[src/rtl/seq_alu.sv]
// Multi-cycle ALU fed from the A/B operand registers.
// Logic/add ops finish in two cycles; MUL is a WIDTH-step shift-add with a start/done handshake.
module seq_alu #(
    parameter int WIDTH = 16,
    parameter int OPW   = 3
) (
    input  logic             clk,
    input  logic             rst,
    input  logic             start,
    input  logic [OPW-1:0]   op,
    input  logic [WIDTH-1:0] dataA,
    input  logic [WIDTH-1:0] dataB,
    output logic [WIDTH-1:0] result,
    output logic             zero,
    output logic             carry,
    output logic             busy,
    output logic             done
);

    localparam int CW = (WIDTH > 1) ? $clog2(WIDTH) : 1;

    localparam logic [OPW-1:0] OP_ADD   = OPW'(0);
    localparam logic [OPW-1:0] OP_SUB   = OPW'(1);
    localparam logic [OPW-1:0] OP_AND   = OPW'(2);
    localparam logic [OPW-1:0] OP_OR    = OPW'(3);
    localparam logic [OPW-1:0] OP_XOR   = OPW'(4);
    localparam logic [OPW-1:0] OP_NOTA  = OPW'(5);
    localparam logic [OPW-1:0] OP_MUL   = OPW'(6);
    localparam logic [OPW-1:0] OP_PASSB = OPW'(7);

    typedef enum logic [1:0] {
        IDLE,
        EXEC,
        MUL,
        DONE
    } state_t;

    state_t               state_q, state_d;
    logic [OPW-1:0]       op_q, op_d;
    logic [WIDTH-1:0]     a_q, a_d;
    logic [WIDTH-1:0]     b_q, b_d;
    logic [2*WIDTH-1:0]   mcand_q, mcand_d;
    logic [2*WIDTH-1:0]   product_q, product_d;
    logic [CW-1:0]        counter_q, counter_d;
    logic [WIDTH-1:0]     result_q, result_d;
    logic                 zero_q, zero_d;
    logic                 carry_q, carry_d;

    logic [WIDTH:0]       sum_ext;
    logic [WIDTH:0]       diff_ext;
    logic [2*WIDTH-1:0]   product_next;
    logic [WIDTH-1:0]     alu_res;
    logic                 alu_carry;

    // The MSB of the extended difference is the unsigned borrow (A < B).
    always_comb begin
        sum_ext      = {1'b0, a_q} + {1'b0, b_q};
        diff_ext     = {1'b0, a_q} - {1'b0, b_q};
        product_next = b_q[0] ? (product_q + mcand_q) : product_q;
        alu_res      = '0;
        alu_carry    = 1'b0;
        case (op_q)
            OP_ADD:   begin alu_res = sum_ext[WIDTH-1:0];  alu_carry = sum_ext[WIDTH];  end
            OP_SUB:   begin alu_res = diff_ext[WIDTH-1:0]; alu_carry = diff_ext[WIDTH]; end
            OP_AND:   alu_res = a_q & b_q;
            OP_OR:    alu_res = a_q | b_q;
            OP_XOR:   alu_res = a_q ^ b_q;
            OP_NOTA:  alu_res = ~a_q;
            OP_PASSB: alu_res = b_q;
            default:  alu_res = '0;
        endcase
    end

    always_comb begin
        state_d   = state_q;
        op_d      = op_q;
        a_d       = a_q;
        b_d       = b_q;
        mcand_d   = mcand_q;
        product_d = product_q;
        counter_d = counter_q;
        result_d  = result_q;
        zero_d    = zero_q;
        carry_d   = carry_q;
        case (state_q)
            IDLE: begin
                if (start) begin
                    op_d = op;
                    a_d  = dataA;
                    b_d  = dataB;
                    if (op == OP_MUL) begin
                        mcand_d   = {{WIDTH{1'b0}}, dataA};
                        product_d = '0;
                        counter_d = '0;
                        state_d   = MUL;
                    end else begin
                        state_d = EXEC;
                    end
                end
            end
            EXEC: begin
                result_d = alu_res;
                carry_d  = alu_carry;
                zero_d   = (alu_res == '0);
                state_d  = DONE;
            end
            MUL: begin
                // b_q doubles as the multiplier and is consumed one bit per step.
                product_d = product_next;
                mcand_d   = mcand_q << 1;
                b_d       = b_q >> 1;
                counter_d = counter_q + CW'(1);
                if (counter_q == CW'(WIDTH - 1)) begin
                    result_d = product_next[WIDTH-1:0];
                    carry_d  = |product_next[2*WIDTH-1:WIDTH];
                    zero_d   = (product_next[WIDTH-1:0] == '0);
                    state_d  = DONE;
                end
            end
            DONE: begin
                state_d = IDLE;
            end
            default: begin
                state_d = IDLE;
            end
        endcase
    end

    always_ff @(posedge clk) begin
        if (rst) begin
            state_q   <= IDLE;
            op_q      <= '0;
            a_q       <= '0;
            b_q       <= '0;
            mcand_q   <= '0;
            product_q <= '0;
            counter_q <= '0;
            result_q  <= '0;
            zero_q    <= 1'b0;
            carry_q   <= 1'b0;
        end else begin
            state_q   <= state_d;
            op_q      <= op_d;
            a_q       <= a_d;
            b_q       <= b_d;
            mcand_q   <= mcand_d;
            product_q <= product_d;
            counter_q <= counter_d;
            result_q  <= result_d;
            zero_q    <= zero_d;
            carry_q   <= carry_d;
        end
    end

    assign result = result_q;
    assign zero   = zero_q;
    assign carry  = carry_q;
    assign busy   = (state_q != IDLE);
    assign done   = (state_q == DONE);

endmodule

[config.mk]
export PLATFORM = ihp-sg13g2
export DESIGN_NAME = seq_alu
export DESIGN_NICKNAME = d
export VERILOG_FILES = /design/src/rtl/seq_alu.sv
export SDC_FILE = /design/constraint.sdc
export NUM_CORES = 1
export LEC_CHECK = 0
export ABC_AREA = 1
export ABC_CLOCK_PERIOD_IN_PS = 6450
export BUFFER_PORTS_ARGS = -buffer_cell sg13g2_buf_2
export CORE_ASPECT_RATIO = 0.6
export CORE_UTILIZATION = 45
export CTS_CLUSTER_DIAMETER = 200
export CTS_CLUSTER_SIZE = 4
export DETAILED_ROUTE_END_ITERATION = 7
export PLACE_DENSITY = 0.73
export SKIP_LAST_GASP = 1
export SYNTH_ARGS = -nofsm -noshare
export SYNTH_HDL_FRONTEND = slang
export SYNTH_SLANG_ARGS = --single-unit
[constraint.sdc]
create_clock -name clk -period 6.45 [get_ports clk]
set_input_delay 0.645 -clock clk [delete_from_list [all_inputs] [get_ports clk]]
set_output_delay 0.645 -clock clk [all_outputs]
set_load 0.005 [all_outputs]
# == Word level (Yosys, flattened, before mapping) ==
# Cells that the tools add are included.
# W data, S select, Z words.
# word_totals
inputBits,38
elab_cells,69
register_bits,123
# op_classes
n_eq_ne,14
addsub,4
n_reduce_logical,13
bitwise_logic,4
n_mux,24
# ops
operator,n
$mux W32,5
$pmux W32 S2,2
$pmux W16 S7,1
$pmux W16 S2,2
$add A32 B32 Y32,1
$logic_not A16 Y1,2
$mux W16,2
$add A16 B16 Y17,1
$sub A16 B16 Y17,1
$and A16 B16 Y16,1
$not A16 Y16,1
$or A16 B16 Y16,1
$reduce_or A16 Y1,1
$xor A16 B16 Y16,1
$eq A3 B3 Y1 const B,4
$mux W4,2
$pmux W2 S4,1
$pmux W4 S2,1
$reduce_and A2 Y1,4
$eq A3 B2 Y1 const B,2
$mux W2,3
$ne A2 B2 Y1 const B,3
$pmux W1 S2,3
$reduce_bool A2 Y1,3
9 further kinds,11

# == Logic depth before layout (Yosys ltp) ==
# Gate-level depths: netlist of the first run.
# logic_depth
word_depth,5
mapped_depth,38
depth_no_buf,38

# == Worst setup path before layout of the first run ==
# OpenSTA, ideal clock, no wires.
# synth_path
path_type,reg2reg
from,register product_q[0]
to,"register carry_q, in the netlist carry"
path_stages_with_launch,39
required_time_ns,6.332
period_less_slack_ns,2.418
setup_ns,0.118
arrival_ns,2.300
setup_slack_ns,4.032
n_path_buf,0
cell_sequence,dfrbpq_1 -> nand2_2 -> o21ai_1 -> nand2_2 -> nand2_1 -> nand2_2 -> nand2_2 -> nand3_1 -> nand2_1 -> nand3_1 -> nand2_2 -> nand3_1 -> nand2_2 -> nand2_1 -> nand2_2 -> nand2_2 -> nand2_2 -> nand2_2 -> [3 not listed] -> nand2_2 -> nand2_2 -> nand2_2 -> nand2_1 -> nand2_2 -> nand2_2 -> nand3_1 -> nand2_1 -> nand3_1 -> nand2_2 -> nand2_2 -> nand2_2 -> nand3_1 -> nand2_2 -> nand2_1 -> nor2b_2 -> nor2_2 -> nor2b_2
# synth_via
elab_chain_cells,5
# synth_rtl
element,line_no,source
"start, declared",43,"logic [2*WIDTH-1:0] product_q, product_d;"
"start signal, assigned",147,product_q <= product_d;
$add A32 B32 Y32,59,product_next = b_q[0] ? (product_q + mcand_q) : product_q;
$mux W32,59,
$reduce_or A16 Y1,115,carry_d = |product_next[2*WIDTH-1:WIDTH];
$mux W1,113,if (counter_q == CW'(WIDTH - 1)) begin
$pmux W1 S2,85,case (state_q)
"end signal, assigned",151,carry_q <= carry_d;
"end, declared",47,"logic carry_q, carry_d;"
# Every way passes these cells. The select of a mux whose other input is x is not followed.
# A chain may end at the register's enable or synchronous reset.

# == Worst setup path in the final report of the first run ==
# layout_path
from,register product_q[0]
to,register product_q[31]
# layout_via
elab_chain_cells,3
# layout_rtl
element,line_no
$add A32 B32 Y32,59
$mux W32,59
$pmux W32 S2,85
# Every way passes these cells.

==> metrics.yaml, run 1 <==
wl_metal3_mm: 19.3
drive_gt1_share_pct: 11.9
clock_skew_ns: 0.00664
grt_pass1_vias: 9516
synth.avg_cell_area_um2: 12.1
wl_metal4_mm: 1.31
hp-class: "register to register"
crit_slowest_cell: "dfrbpq_1"
grt_pass1_wl_mm: 59.3
wl_metal2_mm: 16.0
violations: "fanout limit"
vias_per_cell: 5.79
overflow: 0
ys_seq_area_share_pct: 37.0
postRouteAntennaNets: 0
antenna_found_initial: 0
slew_violations: 0
tritoncts: "done"
instances_no_fill: 1594
io_pins: 58
cp.required_ns: 6.70
cts_setup_buffers: 0
die_h_um: 182
cts_resized: 0
fin_nets: 1629
fillers: 2100
layout_commonest_cell: "nand2_1"
synth_seq_cells: 123
hpwlAfterDp_mm: 29.4
synth.distinct_cells: 38
power-per-cell-area_nw_per_um2: 147
end_kind: "register"
leakagePower_nw: 1080
setup_viol: 0
startpoint_type: "register"
dp_cells: 1540
p_switching_w: 0.000744
grt_setup_unrepaired: "false"
p_sw_share_pct: 26.4
post-route-util_pct: 54.5
relSlewSlack_pct: 84.3
ir_worst_vdd_mv: 2.61
routed.top_layer: "Metal5"
clock_latency_ns: 0.37
netlist_area_um2: 16300
cpPeakStageDelay_ns: 0.21
crit_top_cell: "nand2_2"
critPathMaxFanout: 3
drc: 0
multi_input_area_um2: 8710
fmax_mhz: 341
htreeDepth: 5
clk_pin_slew_ns: 0.02
taps: 0
worstMarginPinSlew_ns: 0.395
seq_area_um2: 6030
core_um2: 35200
min_period_over_period_pct: 45.5
setup_tns_ns: 0
wl_mm: 36.7
diodes: 0
numClockSinks: 123
place_congestion: 0.514
drv_fanout: 1
rows: 38
cts_hold_buf: 0
io_buffers: 57
hold_violations: 0
grt_max_degree: 17
syn_inst: 1341
gr-usage-all-layers_pct: 9.72
firstDrtPassIters: 4
cts_buffer_depth: 3
intPower_w: 0.00207
status: "finished with violations"
final.min_clock_period_ns: 2.93
yosysWarnings: 1
comb_power_share_pct: 20.7
start_util_pct: 46.2
clock_tree.root_cell: "buf_8"
die_area_um2: 51200
maxCapViolCount: 0
cts_buffers: 49
wl_per_cell_um: 23.0
mostFrequentLayoutCells: "nand2_1, inv_1, a21oi_1"
vias: 9225
clkPwrFrac_pct: 36.9
critPathArrivalTime_ns: 3.18
path_class: "register to register"
first_iter_violations: 558
p_seq_share_pct: 42.4
die_w_um: 281
area_delta_synth_final_pct: 17.9
==> worst paths after layout <==
check        slack (ns)  depth (start not counted)       endpoint         start
max                3.52                         38  product_q[31]  product_q[0]
min                0.28                          2   counter_q[2]  counter_q[2]
max reg2reg        3.52                         38  product_q[31]  product_q[0]
min reg2reg        0.28                          2   counter_q[2]  counter_q[2]
==> kinds of logic after synthesis <==
| logic type | Yosys count | synth area share (%) |
|---|---|---|
| AOI/OAI and AO/OA | 343 | 19.9 |
| xor gates and xnor gates | 26 | 2.32 |
| buffers and inverters | 231 | 9.52 |
| DFF | 123 | 37.0 |
| muxes | 1 | 0.111 |
| other | 1 | 0.0446 |
| and+or+nand+nor | 616 | 31.1 |
==> sequential cells by signal, summed over array words and instances (netlist names) <==
register	cells
mcand_q	32
carry	1
op_q	3
state_q	2
product_q	32
counter_q	4
result	16
b_q	16
zero	1
a_q	16
==> per-stage QoR <==
step	cell area, µm²	hold slack [ns]	setup WS (ns)	total power [W]
after floorplan	17200	0.265	4.03	0.00160
after global placement	17700	0.275	3.61	0.00176
after detailed placement	17700	0.280	3.58	0.00177
after CTS	19200	0.289	3.56	0.00282
after global routing	19200	0.310	3.17	0.00295
final	19200	0.285	3.52	0.00282
==> layout make-up <==
class | count | area share [%]
tie cells | 123 | 4.65
clock buffers | 49 | 7.83
inverters | 173 | 5.03
multi-input cells | 986 | 45.3
flip-flops and latches | 123 | 31.4
clock inverters | 5 | 0.142
repair buffers | 135 | 5.64
==> synth_stat cells (all sizes together) <==
| cell type | number | area share [%] |
|---|---|---|
| a21o | 2 | 0.17 |
| nand4 | 12 | 0.80 |
| nor2 | 167 | 7.6 |
| or4 | 1 | 0.089 |
| mux2 | 1 | 0.11 |
| nand3b | 4 | 0.31 |
| xor2 | 13 | 1.2 |
| nand2b | 37 | 2.2 |
| or2 | 4 | 0.25 |
| inv | 173 | 5.9 |
| tiehi | 1 | 0.045 |
| dfrbpq | 123 | 37 |
| o21ai | 120 | 6.7 |
| a21oi | 179 | 10 |
| buf | 58 | 3.6 |
| and2 | 2 | 0.11 |
| xnor2 | 13 | 1.2 |
| nand3 | 64 | 3.6 |
| nor4 | 5 | 0.33 |
| nor2b | 14 | 0.85 |
| nand2 | 294 | 14 |
| nor3 | 12 | 0.76 |
| a221oi | 4 | 0.36 |
| a22oi | 38 | 2.5 |
==> per-layer routing <==
layer,vias to the layer above,track usage (%)
Metal5,-,0
Metal4,13,0.167
Metal3,251,18.8
Metal2,4119,19.9
Metal1,4842,-
==> power groups by stage <==
stage / clock [W] / sequential, W / combinational, W
3_5_place_dp: 0 / 0.00120 / 0.000567
5_1_grt: 0.00109 / 0.00120 / 0.000655
2_1_floorplan: 0 / 0.00119 / 0.000414
3_3_place_gp: 0 / 0.00120 / 0.000557
6_report: 0.00104 / 0.00120 / 0.000583
4_1_cts: 0.00105 / 0.00120 / 0.000571
==> critical path, delay by kind of cell (launching register included) <==
| family | cells | cell delay, ns |
|---|---|---|
| AND/OR/NAND/NOR | 37 | 2.43 |
| flip-flops | 1 | 0.21 |
| AO/OA/AOI/OAI | 1 | 0.17 |
No activity file was read; power rests on OpenSTA's default activity.
==> inputs of run 2 (changes only) <==
--- a/config.mk
+++ b/config.mk
@@ -5,15 +5,15 @@
 export SDC_FILE = /design/constraint.sdc
 export NUM_CORES = 1
 export LEC_CHECK = 0
-export ABC_AREA = 1
-export ABC_CLOCK_PERIOD_IN_PS = 6450
+export ABC_AREA = 0
+export ABC_CLOCK_PERIOD_IN_PS = 2700
 export BUFFER_PORTS_ARGS = -buffer_cell sg13g2_buf_2
 export CORE_ASPECT_RATIO = 0.6
 export CORE_UTILIZATION = 45
 export CTS_CLUSTER_DIAMETER = 200
 export CTS_CLUSTER_SIZE = 4
 export DETAILED_ROUTE_END_ITERATION = 7
-export PLACE_DENSITY = 0.73
+export PLACE_DENSITY = 0.72
 export SKIP_LAST_GASP = 1
 export SYNTH_ARGS = -nofsm -noshare
 export SYNTH_HDL_FRONTEND = slang
==> constraint.sdc (replaced) <==
create_clock -name clk -period 2.7 [get_ports clk]
set_input_delay 0.27 -clock clk [delete_from_list [all_inputs] [get_ports clk]]
set_output_delay 0.27 -clock clk [all_outputs]
set_load 0.005 [all_outputs]
==> run 2 against run 1 <==
The flow finishes with violations (fanout limit, setup timing). Maximum frequency up 8.5%. Sequential share of layout area decreased by 7.9 points. Area after synthesis rose by 31%. First-iteration DRC count up 100%. Routed wire length grew 57%. Setup slack lost 3.5 ns. Cell count grew 34%. Sequential cell count did not move. Power rose to 2.7 times the previous value. Critical endpoint is now result[11].
==> metrics.yaml, run 2 <==
synth.largest_area_cell: "dfrbpq_1"
top_regs: "mcand_q x32, product_q x32"
critPathArrivalTime_ns: 2.87
synthTopCellsByCount: "nand2_1, nor2_1, a21oi_1, buf_1, o21ai_1"
rows: 44
yosysMostFrequentCell: "nand2_1"
fmax_mhz: 370
place_area_um2: 22700
fin_ws_ns: -0.00236
synthMuxAreaShare_pct: 1.36
cts_hold_buf: 0
vias_per_cell: 6.43
drv_fanout: 1
setup_tns_ns: -0.00266
worstMarginPinSlew_ns: 0.596
wl_mm: 57.6
post-route-util_pct: 55.3
ys_seq_area_share_pct: 28.2
grt_pass1_wl_mm: 87.7
start_util_pct: 45.8
setup_viol: 2
critPathMaxFanout: 5
clock_skew_ns: 0.00709
io_pins: 58
power-per-cell-area_nw_per_um2: 292
vias: 13700
postRouteAntennaNets: 0
cts_buffer_depth: 3
synth-xor-area-share_pct: 3.94
first_iter_violations: 1125
firstDrtPassIters: 7
synth.avg_cell_area_um2: 11.9
mostFrequentLayoutCells: "buf_1, nand2_1, nor2_1"
status: "finished with violations"
power.total_w: 0.00755
gr-usage-all-layers_pct: 11.4
synth_comb_area_leader: "simple AND/OR/NAND/NOR gates"
yosys.area_share.simple_pct: 31.6
syn_inst: 1800
layout_commonest_cell: "buf_1"
path_class: "register to register"
fin_nets: 2163
end_kind: "register"
ir_worst_vdd_mv: 14.5
synthFlopType: "dfrbpq_1"
wl_metal4_mm: 3.00
numClockSinks: 123
taps: 0
clock_latency_ns: 0.29
synth.distinct_cells: 38
netlist_area_um2: 21400
hp-class: "input pin to register"
place_congestion: 0.533
startpoint_type: "register"
clock_tree.root_cell: "buf_16"
htreeDepth: 5
cts_buffers: 49
min_period_over_period_pct: 100
wl_metal2_mm: 25.4
cp.required_ns: 2.87
tritoncts: "done"
synth_top_area_share_pct: 28.2
grt_setup_unrepaired: "true"
yosysWarnings: 1
die_h_um: 204
hold_violations: 0
antenna_found_initial: 0
final.min_clock_period_ns: 2.70
area_delta_synth_final_pct: 20.8
relSlewSlack_pct: 76.2
wl_per_cell_um: 27.0
overflow: 0
clk_pin_slew_ns: 0.02
synth-compound-area-share_pct: 23.7
grt_max_degree: 17
maxCapViolCount: 0
leakagePower_nw: 1430
slew_violations: 0
grt_pass1_vias: 13200
final_cell_area_um2: 25800
hpwlAfterDp_mm: 44.7
wl_metal3_mm: 29.0
synth_seq_cells: 123
die_w_um: 316
core_um2: 46700
io_buffers: 57
drc: 0
die_area_um2: 64500
synth_area_leaders: "dfrbpq_1, nand2_1, a21oi_1"
whs_ns: 0.161
violations: "fanout limit, setup timing"
drive_gt1_share_pct: 10.9
diodes: 0
## run 2: cell type report
class | instances | area (µm²)
fill | 2727 | 20900
inverter | 75 | 410
sequential | 123 | 6070
clock inverter | 5 | 27.2
tie | 123 | 893
clock buffer | 49 | 2220
multi-input combinational | 1374 | 13200
timing repair buffer | 379 | 2970
## run 2: critical path: stages, from the launching register on
cell and delay [ns]:
dfrbpq_2 0.20, nand2b_1 0.11, a221oi_1 0.13, buf_2 0.12
nor3_2 0.05, or4_1 0.22, a221oi_1 0.19, buf_2 0.14
or4_1 0.12, and4_2 0.21, mux2_1 0.19, a22oi_1 0.10
nor2_1 0.09, nor4_2 0.20, nand3_1 0.15, buf_4 0.12
mux2_1 0.12, nand2_2 0.05, a21oi_1 0.07
## run 2: final timing paths
| kind | start | endpoint | slack [ns] | cells past startpoint |
|---|---|---|---|---|
| worst max-delay path | b_q[1] | result[11] | -0.002 | 18 |
| worst min-delay path | dataB[15] | b_q[15] | 0.16 | 3 |
| worst min register to register | result[7] | result[7] | 0.29 | 2 |
| worst max register to register | b_q[1] | result[11] | -0.002 | 18 |
## run 2: power by group
group | internal [W] | total [W] | switching (W)
registers | 0.00261 | 0.00269 | 0.0000821
clock network | 0.00263 | 0.00353 | 0.000901
logic | 0.000493 | 0.00132 | 0.000829
total | 0.00573 | 0.00755 | 0.00181
## run 2: per-stage QoR
| stage | worst slack [ns] | cells |
|---|---|---|
| after global placement | 0.0226 | 2011 |
| after detailed placement | -0.0532 | 2011 |
| after global routing | -0.147 | 2128 |
| after CTS | -0.00505 | 2081 |
| after floorplan | 0.192 | 1922 |
| final | -0.00236 | 2128 |
## run 2: per-layer routing
metal   part of all wire (%)  GRT usage [%]  vias to the layer above
Metal1                     -              -                     6728
Metal2                    44           24.2                     6336
Metal3                    50           21.4                      600
Metal4                   5.2          0.125                       17
Metal5                  0.30              0                        -
## run 2: timing repair
item | CTS | global route
pin swaps | 16 | 96
setup buffers | 16 | 49
resized for setup | 9 | 78
endpoints found under the setup margin | 5 | 11
## run 2: cell families (layout without fill, tap and decap cells)
family	count (synthesis)	in the layout
buf+inv	302	508
simple gates	795	795
flops	123	123
other cells	1	123
xor+xnor	58	58
compound gates	505	505
mux	16	16
==> inputs of run 3 (changes only) <==
--- a/config.mk
+++ b/config.mk
@@ -9,11 +9,13 @@
 export ABC_CLOCK_PERIOD_IN_PS = 2700
 export BUFFER_PORTS_ARGS = -buffer_cell sg13g2_buf_2
 export CORE_ASPECT_RATIO = 0.6
+export CORE_MARGIN = 25
 export CORE_UTILIZATION = 45
 export CTS_CLUSTER_DIAMETER = 200
 export CTS_CLUSTER_SIZE = 4
 export DETAILED_ROUTE_END_ITERATION = 7
 export PLACE_DENSITY = 0.72
+export SETUP_SLACK_MARGIN = 0.02
 export SKIP_LAST_GASP = 1
 export SYNTH_ARGS = -nofsm -noshare
 export SYNTH_HDL_FRONTEND = slang
==> constraint.sdc (replaced) <==
create_clock -name clk -period 2.7 [get_ports clk]
set_input_delay 0.54 -clock clk [delete_from_list [all_inputs] [get_ports clk]]
set_output_delay 0.54 -clock clk [all_outputs]
set_load 0.005 [all_outputs]
==> run 3 against run 2 <==
The flow still finishes with violations (fanout limit, setup timing). Largest cell class unchanged. Core utilization decreased by 0.54 points. Clock skew increased by 0.016 ns. Maximum frequency decreased by 1.6%. Routed wire length decreased by 2.6%. Critical endpoint is now carry. Global-route usage decreased by 1.7 points. Via count decreased by 2.5%. Power decreased by 0.65%. Critical path depth unchanged.
==> metrics.yaml, run 3 (synthesized netlist as in run 2, its figures left out) <==
cts_buffer_depth: 3
instances_no_fill: 2107
cp-startpoint: "product_q[1]"
r2r_start: "product_q[1]"
clk_pin_slew_ns: 0.02
ff2ff_path_depth: 18
clock_skew_ns: 0.0229
mostFrequentLayoutCells: "nand2_1, buf_1, nor2_1"
start_util_pct: 45.8
hp-class: "register to register"
cp.required_ns: 2.87
wl_metal3_mm: 27.9
tritoncts: "done"
clock_latency_ns: 0.31
dp_cells: 2004
ir_worst_vdd_mv: 5.87
firstDrtPassIters: 6
drive_gt1_share_pct: 9.40
first_iter_violations: 1000
wl_metal4_mm: 2.55
seq_area_um2: 6050
hold_violations: 0
grt_setup_unrepaired: "true"
grt_pass1_vias: 12900
grt_pass1_wl_mm: 84.7
critPathArrivalTime_ns: 2.91
wl_metal2_mm: 25.3
die_area_um2: 72500
antenna_found_initial: 0
drv_fanout: 1
hpwlAfterDp_mm: 44.5
critPathMaxFanout: 4
min_period_over_period_pct: 102
final_cell_area_um2: 25600
diodes: 0
end_kind: "register"
cts_buffers: 49
vias: 13300
gr-usage-all-layers_pct: 9.75
grt_max_degree: 17
fin_ws_ns: -0.0461
setup_tns_ns: -0.0799
wl_mm: 56.1
die_w_um: 331
violations: "fanout limit, setup timing"
setup_viol: 2
fmax_mhz: 364
io_pins: 58
final.min_clock_period_ns: 2.75
startpoint_type: "register"
slew_violations: 0
numClockSinks: 123
power-per-cell-area_nw_per_um2: 293
leakagePower_nw: 1450
postRouteAntennaNets: 0
htreeDepth: 5
hold_path_end: "result[15]"
path_class: "register to register"
core_um2: 46700
hp-start: "result[15]"
maxCapViolCount: 0
worstMarginPinSlew_ns: 0.677
clock_tree.root_cell: "buf_16"
vias_per_cell: 6.33
relSlewSlack_pct: 73.0
overflow: 0
drc: 0
io_buffers: 57
place_congestion: 0.533
status: "finished with violations"
taps: 0
rows: 44
die_h_um: 219
timing.rr.end: "carry"
whs_path_depth: 2
top_regs: "mcand_q x32, product_q x32"
multi_input_area_um2: 13100
area_delta_synth_final_pct: 19.7
power.total_w: 0.00750
place_area_um2: 22700
fillers: 2697
fin_nets: 2142
reg2reg_slack_ns: -0.05
wl_per_cell_um: 26.6
run 3: changes by cell type in the layout (fill, tap and decap cells not counted), sizes merged:
cell | before | now
buf | 428 | 407
run 3: layout make-up:
class                   instances  share of cell area [%]
multi-input cells            1374                    51.2
clock buffers                  49                    8.69
clock inverters                 5                   0.106
flip-flops and latches        123                    23.7
tie cells                     123                    3.49
repair buffers                358                    11.2
inverters                      75                    1.61
run 3: metal layers:
| metal | GRT usage [%] | part of all wire [%] | vias up |
|---|---|---|---|
| Metal1 | - | - | 6681 |
| Metal2 | 20.5 | 45 | 6144 |
| Metal3 | 18.2 | 50 | 488 |
| Metal4 | 0.335 | 4.5 | 20 |
| Metal5 | 0.107 | 0.57 | - |
run 3: critical path, cell delays in order (launching register included):
cell      delay (ns)
dfrbpq_2        0.19
a22oi_1         0.08
o21ai_1         0.17
buf_2           0.14
a21oi_2         0.06
o21ai_1         0.17
nand3_1         0.18
buf_1           0.12
a22oi_1         0.12
buf_2           0.12
o21ai_1         0.08
nand3_1         0.06
nand4_1         0.13
nor4_2          0.18
nand4_1         0.22
nor4_2          0.20
nand3_1         0.13
a221oi_1        0.17
o21ai_1         0.10
run 3: worst max path at each step:
stage,depth (start not counted),slack [ns],to
after CTS,17,0.03,zero
final,18,-0.05,carry
after global routing,18,-0.19,carry
after global placement,17,0.05,zero
after floorplan,21,0.19,product_q[31]
after detailed placement,17,0.009,zero
run 3: power breakdown:
group | internal, W | switching (W)
combinational | 0.000463 | 0.000808
sequential | 0.00261 | 0.0000786
clock | 0.00263 | 0.000909
run 3: stage by stage:
step                utilization, %  hold WS [ns]  worst slack (ns)
CTS                           53.5         0.292            0.0260
finish                        54.8         0.289           -0.0461
global route                  54.8         0.306            -0.191
global placement              48.6         0.283            0.0459
detailed placement            48.6         0.285           0.00914
floorplan                        -         0.281             0.192
run 3: repair_timing:
action                                  4_1_cts  5_1_grt
pin swaps                                     3       74
hold buffers                                  0        0
setup buffers                                 1       49
endpoints found under the setup margin        3       13
cloned                                        0        0
gates resized for setup                       0       56
